===== src/rtl/xbar_slave_mem.sv =====
// Pipelined request/response memory slave for a cross-bar slave port, with in-order read responses.
// Optional address range checking is enabled by defining XBAR_SLAVE_ADDR_CHECK_EN.
module xbar_slave_mem #(
    parameter int DATA_WIDTH = 16,
    parameter int ADDR_WIDTH = 32,
    parameter int MEM_AW     = 6,
    parameter int RD_LAT     = 2,
    parameter int RESP_DEPTH = 4
) (
    input  logic                                  clk_pll,
    input  logic                                  rst_in,
    input  logic                                  slave_req,
    input  logic                                  slave_cmd,
    input  logic [ADDR_WIDTH-1:0]                 slave_addr,
    input  logic [DATA_WIDTH-1:0]                 slave_wdata,
    output logic                                  slave_ack,
    output logic                                  slave_resp,
    input  logic                                  slave_resp_ready,
    output logic [DATA_WIDTH-1:0]                 slave_rdata,
    output logic                                  slave_err,
    output logic [$clog2(RESP_DEPTH+1)-1:0]       rd_pending
);

    localparam int PW        = $clog2(RESP_DEPTH + 1);
    localparam int FAW       = $clog2(RESP_DEPTH);
    localparam int MEM_DEPTH = 2 ** MEM_AW;

    logic [DATA_WIDTH-1:0] r_mem [MEM_DEPTH];

    logic                  r_pv [RD_LAT];
    logic                  r_pe [RD_LAT];
    logic [DATA_WIDTH-1:0] r_pd [RD_LAT];

    logic [DATA_WIDTH-1:0] r_fifo_data [RESP_DEPTH];
    logic                  r_fifo_err  [RESP_DEPTH];
    logic [FAW-1:0]        r_wr_ptr;
    logic [FAW-1:0]        r_rd_ptr;
    logic [PW-1:0]         r_count;
    logic [PW-1:0]         r_pending;

    logic              w_oor;
    logic [MEM_AW-1:0] w_idx;
    logic              w_wr_en;
    logic              w_rd_acc;
    logic              w_push;
    logic              w_pop;
    logic              w_head_err;

`ifdef XBAR_SLAVE_ADDR_CHECK_EN
    assign w_oor = |slave_addr[ADDR_WIDTH-1:MEM_AW];
`else
    // Upper address bits are intentionally ignored: addresses wrap modulo the memory depth.
    logic w_unused_addr;
    assign w_unused_addr = ^slave_addr[ADDR_WIDTH-1:MEM_AW];
    assign w_oor         = 1'b0;
`endif

    assign w_idx     = slave_addr[MEM_AW-1:0];
    // Read credit is taken from the registered outstanding count, so the FIFO can never overflow.
    assign slave_ack = slave_req & rst_in & (slave_cmd | (r_pending < PW'(RESP_DEPTH)));
    assign w_wr_en   = slave_ack & slave_cmd & ~w_oor;
    assign w_rd_acc  = slave_ack & ~slave_cmd;

    // Memory array and data pipeline carry no reset so they map onto block RAM and plain registers.
    always_ff @(posedge clk_pll) begin
        if (w_wr_en) begin
            r_mem[w_idx] <= slave_wdata;
        end
        if (w_rd_acc) begin
            r_pd[0] <= r_mem[w_idx];
        end
        for (int i = 1; i < RD_LAT; i++) begin
            r_pd[i] <= r_pd[i-1];
        end
    end

    genvar gi;
    generate
        for (gi = 0; gi < RD_LAT; gi++) begin : g_stage
            logic w_v_in;
            logic w_e_in;
            if (gi == 0) begin : g_first
                assign w_v_in = w_rd_acc;
                assign w_e_in = w_rd_acc & w_oor;
            end else begin : g_next
                assign w_v_in = r_pv[gi-1];
                assign w_e_in = r_pe[gi-1];
            end
            always_ff @(posedge clk_pll or negedge rst_in) begin
                if (!rst_in) begin
                    r_pv[gi] <= 1'b0;
                    r_pe[gi] <= 1'b0;
                end else begin
                    r_pv[gi] <= w_v_in;
                    r_pe[gi] <= w_e_in;
                end
            end
        end
    endgenerate

    assign w_push = r_pv[RD_LAT-1];
    assign w_pop  = slave_resp & slave_resp_ready;

    always_ff @(posedge clk_pll) begin
        if (w_push) begin
            r_fifo_data[r_wr_ptr] <= r_pd[RD_LAT-1];
            r_fifo_err[r_wr_ptr]  <= r_pe[RD_LAT-1];
        end
    end

    always_ff @(posedge clk_pll or negedge rst_in) begin
        if (!rst_in) begin
            r_wr_ptr  <= '0;
            r_rd_ptr  <= '0;
            r_count   <= '0;
            r_pending <= '0;
        end else begin
            if (w_push) begin
                r_wr_ptr <= r_wr_ptr + FAW'(1);
            end
            if (w_pop) begin
                r_rd_ptr <= r_rd_ptr + FAW'(1);
            end
            case ({w_push, w_pop})
                2'b10:   r_count <= r_count + PW'(1);
                2'b01:   r_count <= r_count - PW'(1);
                default: r_count <= r_count;
            endcase
            case ({w_rd_acc, w_pop})
                2'b10:   r_pending <= r_pending + PW'(1);
                2'b01:   r_pending <= r_pending - PW'(1);
                default: r_pending <= r_pending;
            endcase
        end
    end

    // FIFO head drives the response outputs directly; data is forced to 0 when idle or errored.
    assign w_head_err  = r_fifo_err[r_rd_ptr];
    assign slave_resp  = (r_count != '0);
    assign slave_rdata = (slave_resp && !w_head_err) ? r_fifo_data[r_rd_ptr] : '0;
    assign rd_pending  = r_pending;

`ifdef XBAR_SLAVE_ADDR_CHECK_EN
    assign slave_err = slave_resp & w_head_err;
`else
    assign slave_err = 1'b0;
`endif

endmodule


===== config.mk =====
export PLATFORM = ihp-sg13g2
export DESIGN_NAME = xbar_slave_mem
export DESIGN_NICKNAME = d
export VERILOG_FILES = /design/src/rtl/xbar_slave_mem.sv
export SDC_FILE = /design/constraint.sdc
export NUM_CORES = 1
export LEC_CHECK = 0
export BUFFER_PORTS_ARGS = -buffer_cell sg13g2_buf_2
export CAP_MARGIN = 20
export CELL_PAD_IN_SITES_DETAIL_PLACEMENT = 0
export CELL_PAD_IN_SITES_GLOBAL_PLACEMENT = 1
export CORE_ASPECT_RATIO = 1.4
export CORE_MARGIN = 20
export CORE_UTILIZATION = 58
export CTS_BUF_LIST = sg13g2_buf_8 sg13g2_buf_16
export CTS_CLUSTER_SIZE = 5
export DETAILED_ROUTE_END_ITERATION = 8
export GPL_TIMING_DRIVEN = 0
export PLACE_DENSITY_LB_ADDON = 0.1
export SYNTH_ARGS = -nofsm -noshare
export SYNTH_HDL_FRONTEND = slang
export SYNTH_SLANG_ARGS = --single-unit

===== constraint.sdc =====
create_clock -name clk_pll -period 3.15 [get_ports clk_pll]
set_clock_uncertainty 0.1 [all_clocks]
set_input_delay 0.1575 -clock clk_pll [delete_from_list [all_inputs] [get_ports clk_pll]]
set_output_delay 0.1575 -clock clk_pll [all_outputs]
set_load 0.005 [all_outputs]

### Yosys cells after proc, flatten, opt, wreduce, memory -nomap -nowiden

Memories as Yosys holds them, arrays and structs flattened.
Cells that the tools add are included.

| word-level totals | value |
|---|---|
| register bits | 12 |
| memory bits (writable) | 1120 |
| bits of input ports | 53 |
| output and inout bits | 22 |
| word-level logic and storage cells | 41 |
| memories | 3 |

| operators by class | value |
|---|---|
| add/sub/neg operators | 6 |
| order comparisons | 1 |
| equal/unequal tests | 4 |
| multiplexer cells | 9 |
| bitwise gates (word level) | 7 |
| reduce and logical (&&, ||, !) cells | 5 |

Memories:

| name | words | bits a word | read ports | clocked after memory_dff | write ports | line | RTL |
|---|---|---|---|---|---|---|---|
| r_mem | 64 | 16 | 1 | 0 | 1 | 28 | `logic [DATA_WIDTH-1:0] r_mem [MEM_DEPTH];` |
| r_fifo_data | 4 | 16 | 1 | 0 | 1 | 34 | `logic [DATA_WIDTH-1:0] r_fifo_data [RESP_DEPTH];` |
| r_pd | 2 | 16 | 2 | 0 | 2 | 32 | `logic [DATA_WIDTH-1:0] r_pd [RD_LAT];` |

Operators with widths:

| kind | number |
|---|---|
| $mux 16 | 1 |
| $pmux 3 s2 | 2 |
| $add 3x1->3 const B | 2 |
| $mux 1 | 6 |
| $sub 3x1->3 const B | 2 |
| $and 1x1->1 | 5 |
| $add 2x1->2 const B | 2 |
| $eq 2x1->1 const B | 2 |
| $eq 2x2->1 const B | 2 |
| $reduce_bool 2->1 | 2 |
| $lt 3x3->1 const B | 1 |
| $reduce_bool 3->1 | 1 |
| $logic_and 1x1->1 | 1 |
| $logic_not 1->1 const A | 1 |
| $not 1->1 | 1 |
| $or 1x1->1 | 1 |

### Longest topological paths before layout

Gate-level depths: netlist of run 1.

| logic depth | value |
|---|---|
| word-level depth | 6 |
| depth in mapped cells | 11 |
| gate-level depth less buffers | 7 |

### Worst setup path after synthesis of run 1

Ideal clock, no wire load.

| timing path | value |
|---|---|
| kind | input-to-reg |
| start point | input port slave_addr[1] |
| end point | memory r_mem[25][10] |
| setup time | 0.122 ns |
| arrival | 1.075 ns |
| data required time | 2.928 ns |
| path slack | 1.852 ns |
| stages | 10 |
| path buffers | 5 |
| path through | buf_16 or2_1 buf_8 nor2_2 buf_8 nand2_2 nor2_2 buf_8 buf_16 mux2_1 |

RTL lines:

| what | line | RTL |
|---|---|---|
| start: declaration | 14 | `input logic [ADDR_WIDTH-1:0] slave_addr,` |
| end: declaration | 28 |  |

Straight into the memory's write port.

==> flow_summary.toml, run 1 <==
[power_and_ir_drop]
combPwrFrac = 0.072
power_frac_seq = 0.466
total_power_mw = 46.6
pwr-share-clk = 0.462
leakage_nw = 3860
p_sw_frac = 0.178
switchingPower_mw = 8.30
power_density_mw_per_mm2 = 371
intPower_mw = 38.3
ir_drop_mv = 9.00

[drt]
first_pass_iters = 5
remaining_drc_errors = 0
vias_per_cell = 7.33
via_count = 42040
antenna_left = 0
wirelength_um = 337000
drt_iter0_markers = 5480
wl_per_cell_um = 58.7

[clock_tree]
clk_latency_ps = 440
clk_pin_slew_worst_paths_ps = 20
cts.htree.levels = 6
clock_path_buffers = 4
cts_made_buffers = 308
cts_setup_buffers = 0
cts_tree = "done"
clk_root_buffer_cell = "buf_16"
cts_sinks = 1132

[setup_path]
cp_cell_sequence = "buf_16 > buf_1 > buf_16 > buf_1 > inv_1 > buf_8 > buf_1 > buf_8 > buf_2 > buf_4 > buf_1 > o21ai_1 > a221oi_1 > a22oi_1"
worstPathArrival_ps = 3440
cp_slowest_cell = "buf_1"
endpoint_kind = "flop"
path_class = "primary input to flop"
critPathMaxFanout = 8
cp-start-kind = "primary input"
required_ps = 3340
max_stage_delay_ps = 460
critPathMostFrequentCell = "buf_1"

[timing]
slew_viol_final = 0
setup_viol = 4
period_needed_ps = 3250
worstMarginPinSlew_ps = 894
hold_viol = 0
slew_headroom = 0.643
rsz0062_at_grt = "false"
drv_fanout = 2
fin_crit_sh = 1.03
fmax_ghz = 0.308
whs_ps = 89.7
setup_tns_ps = -216
fin_ws_ps = -97.5

[cells_and_area]
final_layout_size_suffix_gt1_frac = 0.134
layout.nets = 5759
regArea_mm2 = 0.0555
multi_input_area_mm2 = 0.0357
post-route-util = 0.744
syn2layout_area_growth_pct = 26.7
fill_cells = 6386

[die]
die_x_um = 390
rows = 128
dieArea_mm2 = 0.206
fp.dieH_um = 529
core-area_mm2 = 0.169
ioPinCount = 75
tap_cells = 0
initial_core_util = 0.587

[job]
cap_violations = 0

[logic_synthesis]
netlist_top_cells_area = "dfrbpq_1, mux2_1, buf_8"
synthFlopType = "dfrbpq_1"
syn_area_mm2 = 0.0992
ys_seq_area_frac = 0.559
avgSynthCellArea_um2 = 25.5
syn_inst = 3897
ys_warn_count = 1
ys_ff_latch = 1132
netlist.area_leader.share = 0.559
ys_types = 39
post-synth-top-area-cell = "dfrbpq_1"

[global_route]
grt_pass1_wl_um = 434000
grt_max_degree = 17
grtUsageTotal = 0.207
grt-ovfl-total = 0
grt_pass1_vias = 38806
antenna_found_initial = 15

[outcome]
status = "finished with violations"
violations = "max-fanout violations, negative setup slack"

[hold_path]
hold_class = "flop to flop"

[placed_design]
port-buffer-count = 25
gp_congestion = 0.549
dp_hpwl_um = 258000
[cells in the mapped netlist (all sizes together) (2+ instances only)]
cell	number
nand2	63
xnor2	8
or3	3
buf	451
nor4	5
and4	19
nor2	103
and3	8
mux2	1271
and2	31
a22oi	162
nand3	41
nor2b	33
inv	27
a21oi	70
dfrbpq	1132
mux4	83
nand4	9
or4	2
nand2b	77
or2	8
xor2	3
nand3b	10
a221oi	99
o21ai	137
nor3	14
a21o	26
[repair_timing]
item / 4_1_cts / 5_1_grt
setup endpoints to repair: 16 / 5
gates resized for setup: 26 / 7
pin swaps: 1 / 0
endpoints found under the hold margin: 64 / 0
hold buffers: 14 / 0
[routing by layer]
layer | vias to the layer above | GRT usage | wire [um]
Metal5 | - | 0.00556 | 4780
Metal4 | 316 | 0.0678 | 54100
Metal1 | 17754 | - | -
Metal3 | 3543 | 0.305 | 137000
Metal2 | 20427 | 0.471 | 141000
[state kept, by name, summed over array words and instances, names as in the netlist]
| name | count |
|---|---|
| g_stage.w_v_in | 1 |
| rd_pending | 3 |
| r_count | 3 |
| r_rd_ptr | 2 |
| r_pd | 32 |
| w_push | 1 |
| r_wr_ptr | 2 |
| r_fifo_data | 64 |
| r_mem | 1024 |
[area by class of cell]
class	instances	share of cell area
clock buffer	338	0.122
sequential	1132	0.441
tie	1121	0.0648
inverter	27	0.00120
buffer	451	0.0623
timing repair buffer	380	0.0240
multi-input combinational	2285	0.284
antenna	3	0.000130
[through the flow]
stage / setup slack (ps) / cell area [um2] / std cells
after detailed placement: -1440 / 110000 / 5382
after CTS: 4.52 / 126000 / 5734
after global routing: 17.2 / 126000 / 5734
final: -97.5 / 126000 / 5737
after global placement: 955 / 108000 / 5041
after floorplan: 1850 / 107000 / 5016
[cells in the final DEF (no fill, tap or decap), drive strengths merged, types with 26 or more instances in the layout]
cell type and count:
mux4 83, nor2b 33, nand2b 77, inv 27
mux2 1271, buf 1155, and2 31, a22oi 162
o21ai 137, a21oi 70, a21o 26, tiehi 1120
nand3 41, nand2 63, a221oi 99, dfrbpq 1132
nor2 103
[logic make-up after synthesis]
logic type             count (synthesis)  share of synthesized area
buffers and inverters                478                     0.0804
XOR/XNOR                              11                    0.00161
flip-flops                          1132                      0.559
AND/OR/NAND/NOR                      426                     0.0398
AO/OA/AOI/OAI                        494                     0.0545
multiplexers                        1354                      0.264
other                                  2                   0.000146
[critical path: cells and delay by family]
| kind | cells | cell delay, ps |
|---|---|---|
| AOI/OAI and AO/OA | 3 | 800 |
| buffers and inverters | 11 | 2470 |
[final timing paths]
| check | from | endpoint | slack (ps) | cells after the start |
|---|---|---|---|---|
| setup reg to reg | rd_pending[2]$_DFFE_PN0P_ | r_pd[0][6]$_DFFE_PP_ | 1100 | 7 |
| min in group asynchronous | rst_in | w_push$_DFF_PN0_ | 360 | 3 |
| setup / recovery | slave_addr[2] | r_pd[0][0]$_DFFE_PP_ | -100 | 14 |
| hold / removal | g_stage[1].w_v_in$_DFF_PN0_ | w_push$_DFF_PN0_ | 90 | 0 |
| hold reg to reg | g_stage[1].w_v_in$_DFF_PN0_ | w_push$_DFF_PN0_ | 90 | 0 |
| max in group asynchronous | rst_in | r_count[2]$_DFFE_PN0P_ | 2480 | 3 |
[power groups by stage]
stage	Sequential (mW)	Combinational (mW)	Clock (mW)
after CTS	21.7	3.26	21.3
after global placement	21.8	2.96	0
after global routing	21.8	3.50	21.9
after detailed placement	21.9	3.22	0
final	21.7	3.35	21.5
after floorplan	21.6	2.04	0
(Power assumes the default switching activity.)
==> inputs of run 2 (changes only) <==
--- a/config.mk
+++ b/config.mk
@@ -5,16 +5,16 @@
 export SDC_FILE = /design/constraint.sdc
 export NUM_CORES = 1
 export LEC_CHECK = 0
-export BUFFER_PORTS_ARGS = -buffer_cell sg13g2_buf_2
 export CAP_MARGIN = 20
 export CELL_PAD_IN_SITES_DETAIL_PLACEMENT = 0
 export CELL_PAD_IN_SITES_GLOBAL_PLACEMENT = 1
 export CORE_ASPECT_RATIO = 1.4
 export CORE_MARGIN = 20
-export CORE_UTILIZATION = 58
+export CORE_UTILIZATION = 59
 export CTS_BUF_LIST = sg13g2_buf_8 sg13g2_buf_16
 export CTS_CLUSTER_SIZE = 5
 export DETAILED_ROUTE_END_ITERATION = 8
+export DONT_BUFFER_PORTS = 1
 export GPL_TIMING_DRIVEN = 0
 export PLACE_DENSITY_LB_ADDON = 0.1
 export SYNTH_ARGS = -nofsm -noshare
==> run 2 against run 1 <==
Effect of this change:
- the run still ends with max-fanout violations, negative setup slack unresolved
- total power down 0.39%
- first-iteration DRC count down 7.7%
- maximum frequency up 1.4%
- sequential power about the same
- largest cell class unchanged
==> flow_summary.toml, run 2 (synthesis gave the netlist of run 1 again) <==
[outcome]
status = "finished with violations"
violations = "max-fanout violations, negative setup slack"

[die]
fp.dieH_um = 525
die_x_um = 387
ioPinCount = 75
rows = 127
dieArea_mm2 = 0.203
tap_cells = 0
core-area_mm2 = 0.166
initial_core_util = 0.597

[timing]
fin_ws_ps = -52.4
setup_tns_ps = -130
rsz0062_at_grt = "false"
slew_headroom = 0.675
fmax_ghz = 0.312
drv_fanout = 1
period_needed_ps = 3200
fin_crit_sh = 1.02
worstMarginPinSlew_ps = 814
hold_viol = 0
slew_viol_final = 0
setup_viol = 6

[setup_path]
required_ps = 3330
cp_cell_sequence = "buf_16 > buf_1 > buf_8 > buf_1 > buf_8 > buf_1 > buf_8 > buf_1 > mux4_1 > nand2_1 > a21oi_1 > a221oi_1 > a22oi_1"
path_class = "primary input to flop"
critPathMaxFanout = 8
cp_slowest_cell = "buf_1"
critPathMostFrequentCell = "buf_1"
crit_family = "buffers and inverters"
cp-start-kind = "primary input"
worstPathArrival_ps = 3390
crit_buf_inv = 8
endpoint_kind = "flop"
max_stage_delay_ps = 530

[drt]
wirelength_um = 331000
wl_per_cell_um = 58.0
via_count = 41222
metal4_length_um = 52800
remaining_drc_errors = 0
first_pass_iters = 5
drt_iter0_markers = 5058
vias_per_cell = 7.22
route.metal3.wl_um = 136000
drt-metal2-wl_um = 138000
antenna_left = 0

[cells_and_area]
syn2layout_area_growth_pct = 26.5
regMostFlops = "r_mem"
mostFrequentLayoutCells = "mux2_1, dfrbpq_1, tiehi, buf_1, buf_16"
fill_cells = 6188
post-route-util = 0.755
top_regs = "r_mem (1024), r_fifo_data (64), r_pd (32)"
final_layout_size_suffix_gt1_frac = 0.130
layout.nets = 5734
largest_reg_flops = 1024
final_common_cell = "mux2_1"

[global_route]
grt_pass1_vias = 38832
antenna_found_initial = 13
grtUsageTotal = 0.208
grt_pass1_wl_um = 429000
grt-ovfl-total = 0
grt_max_degree = 17

[clock_tree]
clock_path_buffers = 4
cts.htree.levels = 6
clk_root_buffer_cell = "buf_16"
cts_tree = "done"
cts_made_buffers = 308
cts_sinks = 1132
cts_setup_buffers = 0
clk_pin_slew_worst_paths_ps = 20
clk_latency_ps = 440

[job]
cap_violations = 0

[power_and_ir_drop]
power_density_mw_per_mm2 = 370
ir_drop_mv = 7.79
total_power_mw = 46.4
leakage_nw = 3710

[placed_design]
port-buffer-count = 0
gp_congestion = 0.551
dp_hpwl_um = 255000
place_ws_ps = -1560

[hold_path]
hold_class = "primary input to flop"
==> run 2: path summary, 6_finish.rpt <==
check	startpoint	to	slack, ps	depth (start not counted)
worst max-delay path	slave_addr[2]	r_pd[0][11]$_DFFE_PP_	-50	13
worst min-delay path	slave_wdata[12]	r_mem[63][12]$_DFFE_PP_	90	3
worst max register to register	rd_pending[2]$_DFFE_PN0P_	r_pd[0][7]$_DFFE_PP_	1020	8
worst min register to register	g_stage[1].w_v_in$_DFF_PN0_	w_push$_DFF_PN0_	90	0
max in group asynchronous	rst_in	r_count[0]$_DFFE_PN0P_	2490	2
min in group asynchronous	rst_in	w_push$_DFF_PN0_	320	2
==> run 2: per-stage QoR <==
step / hold WS (ps) / instances / instance area (um2)
CTS: 36.9 / 5706 / 125000
floorplan: 83.6 / 5016 / 107000
global placement: 83.8 / 5016 / 107000
finish: 86.0 / 5713 / 125000
global route: 12.3 / 5709 / 125000
detailed placement: 88.2 / 5354 / 110000
==> run 2: tightest hold or removal path, delay by kind of cell <==
family	cells	cell delay, ps
muxes	1	120
buffers and inverters	2	300
==> run 2: layout make-up <==
cell class | count | area (um2) | area share
sequential | 1132 | 55500 | 0.442
multi-input combinational | 2285 | 35700 | 0.285
clock buffer | 338 | 15300 | 0.122
tie | 1121 | 8140 | 0.0649
buffer | 451 | 7830 | 0.0624
timing repair buffer | 355 | 2790 | 0.0222
inverter | 27 | 151 | 0.00120
antenna | 4 | 21.8 | 0.000174
==> run 2: what timing repair did <==
item,CTS,global route
setup endpoints to repair,16,10
gates resized for setup,22,10
pin swaps,0,1
hold endpoints to repair,64,0
hold buffers,14,0
==> run 2: report_power, final <==
group | switching [mW] | internal [mW]
clock network | 5.92 | 15.5
registers | 0.554 | 21.2
logic | 1.74 | 1.47
==> run 2: layer usage <==
| metal | part of all wire | global-route usage |
|---|---|---|
| Metal2 | 0.42 | 0.460 |
| Metal5 | 0.013 | 0.00582 |
| Metal3 | 0.41 | 0.311 |
| Metal4 | 0.16 | 0.0781 |
==> inputs of run 3 (changes only) <==
--- a/config.mk
+++ b/config.mk
@@ -17,6 +17,7 @@
 export DONT_BUFFER_PORTS = 1
 export GPL_TIMING_DRIVEN = 0
 export PLACE_DENSITY_LB_ADDON = 0.1
+export RECOVER_POWER = 50
 export SYNTH_ARGS = -nofsm -noshare
 export SYNTH_HDL_FRONTEND = slang
 export SYNTH_SLANG_ARGS = --single-unit
==> run 3 against run 2 <==
Effect of this change:
- the flow still finishes with violations (max-fanout violations, negative setup slack)
- register-to-register slack worse by 160 ps
- sequential share of layout area is 0.78 points higher
- setup slack got worse by 2.8 ps
- wire length grew 0.15%
- sequential cell count stayed put
- via count about the same
- die area unchanged
- total power barely moved
- clock power about the same
- non-clock buffer count unchanged
- critical path type unchanged
- critical endpoint is now r_pd[0][0]$_DFFE_PP_
- highest routed layer unchanged
==> flow_summary.toml, run 3 (synthesis gave the netlist of run 1 again) <==
[clock_tree]
cts_tree = "done"
cts_sinks = 1132
clk_latency_ps = 440
clock_path_buffers = 4
cts_setup_buffers = 0
clk_pin_slew_worst_paths_ps = 20
clk_root_buffer_cell = "buf_16"
cts_made_buffers = 308
cts.htree.levels = 6

[placed_design]
gp_congestion = 0.551
dp_hpwl_um = 255000
port-buffer-count = 0

[cells_and_area]
layout.nets = 5734
final_layout_size_suffix_gt1_frac = 0.0990
final_common_cell = "mux2_1"
syn2layout_area_growth_pct = 24.3
post-route-util = 0.742
mostFrequentLayoutCells = "mux2_1, dfrbpq_1, tiehi, buf_1, buf_16"
largest_reg_flops = 1024
top_regs = "r_mem (1024), r_fifo_data (64), r_pd (32)"
regMostFlops = "r_mem"

[timing]
rsz0062_at_grt = "false"
fin_ws_ps = -55.2
setup_tns_ps = -99.8
setup_viol = 2
fmax_ghz = 0.312
hold_viol = 0
fin_crit_sh = 1.02
slew_headroom = 0.682
drv_fanout = 1
slew_viol_final = 0
worstMarginPinSlew_ps = 799
period_needed_ps = 3210

[setup_path]
cp-start-kind = "primary input"
critPathMaxFanout = 8
endpoint_kind = "flop"
required_ps = 3320
crit_buf_inv = 11
critPathMostFrequentCell = "buf_1"
worstPathArrival_ps = 3380
cp_slowest_cell = "buf_1"
path_class = "primary input to flop"
crit_family = "buffers and inverters"
max_stage_delay_ps = 490
cp_cell_sequence = "buf_16 > buf_1 > buf_1 > buf_1 > inv_1 > buf_8 > buf_1 > buf_8 > buf_2 > buf_4 > buf_1 > o21ai_1 > a221oi_1 > a22oi_1"

[outcome]
violations = "max-fanout violations, negative setup slack"
status = "finished with violations"

[die]
core-area_mm2 = 0.166
fp.dieH_um = 525
dieArea_mm2 = 0.203
die_x_um = 387
rows = 127
ioPinCount = 75
initial_core_util = 0.597
tap_cells = 0

[global_route]
grt-ovfl-total = 0
grt-busiest-layer = "Metal2"
grt_max_degree = 17
grtUsageTotal = 0.208
use_metal2 = 0.460
antenna_found_initial = 13
grtUsagemetal4 = 0.0781
grt_use_metal3 = 0.311
grt_pass1_wl_um = 429000
grt_pass1_vias = 38832

[drt]
wl_per_cell_um = 58.1
antenna_left = 0
route.metal3.wl_um = 137000
first_pass_iters = 5
metal4_length_um = 53400
via_count = 41238
drt-metal2-wl_um = 138000
drt_iter0_markers = 5149
vias_per_cell = 7.22
wirelength_um = 332000
remaining_drc_errors = 0

[job]
cap_violations = 0

[power_and_ir_drop]
power_density_mw_per_mm2 = 376
power_frac_seq = 0.469
leakage_nw = 3750
combPwrFrac = 0.069
p_sw_frac = 0.177
ir_drop_mv = 7.77
pwr-share-clk = 0.463
intPower_mw = 38.2
switchingPower_mw = 8.21

[hold_path]
hold_class = "primary input to flop"
## run 3: cell count changes in the layout (fill, tap and decap cells not counted), moves of 2 or more
cell	change
dlygate4sd3_1	+2
nand2_2	-6
buf_4	-44
nand2_1	+6
buf_2	-13
buf_16	-14
nor2_1	+23
buf_1	+142
nor2_2	-23
buf_8	-73
## run 3: timing repair
action | 4_1_cts | 5_1_grt
gates cloned | 0 | 0
pin swaps | 0 | 1
endpoints found under the hold margin | 64 | 0
gates resized for setup | 22 | 10
hold buffers | 14 | 0
setup endpoints to repair | 16 | 10
## run 3: final timing paths
| check | end | slack, ps | startpoint | cells after the start |
|---|---|---|---|---|
| max in group asynchronous | rd_pending[0]$_DFFE_PN0P_ | 2480 | rst_in | 2 |
| min reg2reg | w_push$_DFF_PN0_ | 90 | g_stage[1].w_v_in$_DFF_PN0_ | 0 |
| max reg2reg | r_pd[0][7]$_DFFE_PP_ | 860 | rd_pending[2]$_DFFE_PN0P_ | 8 |
| max | r_pd[0][0]$_DFFE_PP_ | -60 | slave_addr[2] | 14 |
| min | r_mem[63][12]$_DFFE_PP_ | 80 | slave_wdata[12] | 3 |
| min in group asynchronous | r_wr_ptr[0]$_DFFE_PN0P_ | 330 | rst_in | 2 |
## run 3: worst min-delay path, cell delays in order
cell and delay [ps]:
buf_1 160, buf_1 140, mux2_1 120
## run 3: area by class of cell
type,count,area [um2]
Fill cell,6397,42900
Buffer,451,5780
Sequential cell,1132,55500
Multi-Input combinational cell,2285,35600
Antenna cell,3,16.3
Clock buffer,338,15300
Tie cell,1121,8140
Inverter,27,151
Timing Repair Buffer,355,2790
## run 3: power by group through the flow
stage | Clock, mW | Sequential, mW | Combinational (mW)
2_1_floorplan | 0 | 21.6 | 2.04
3_5_place_dp | 0 | 21.9 | 3.08
5_1_grt | 21.9 | 21.8 | 3.34
6_report | 21.5 | 21.7 | 3.18
3_3_place_gp | 0 | 21.8 | 2.83
4_1_cts | 21.3 | 21.7 | 3.12
## run 3: metal layers
metal   vias to the layer above  part of all wire
Metal5                        -             0.012
Metal3                     3229              0.41
Metal1                    17699                 -
Metal4                      253              0.16
Metal2                    20057              0.41
## run 3: metrics by stage
step | setup WS (ps) | area, um2 | hold WS [ps] | cells | power, mW
4_1_cts | 0.514 | 125000 | 36.9 | 5706 | 46.1
3_3_place_gp | 1030 | 107000 | 83.8 | 5016 | 24.7
2_1_floorplan | 1850 | 107000 | 83.6 | 5016 | 23.6
5_1_grt | 13.1 | 123000 | 12.3 | 5709 | 47.1
3_5_place_dp | -1560 | 110000 | 88.2 | 5354 | 25.0
6_report | -55.2 | 123000 | 78.7 | 5712 | 46.4
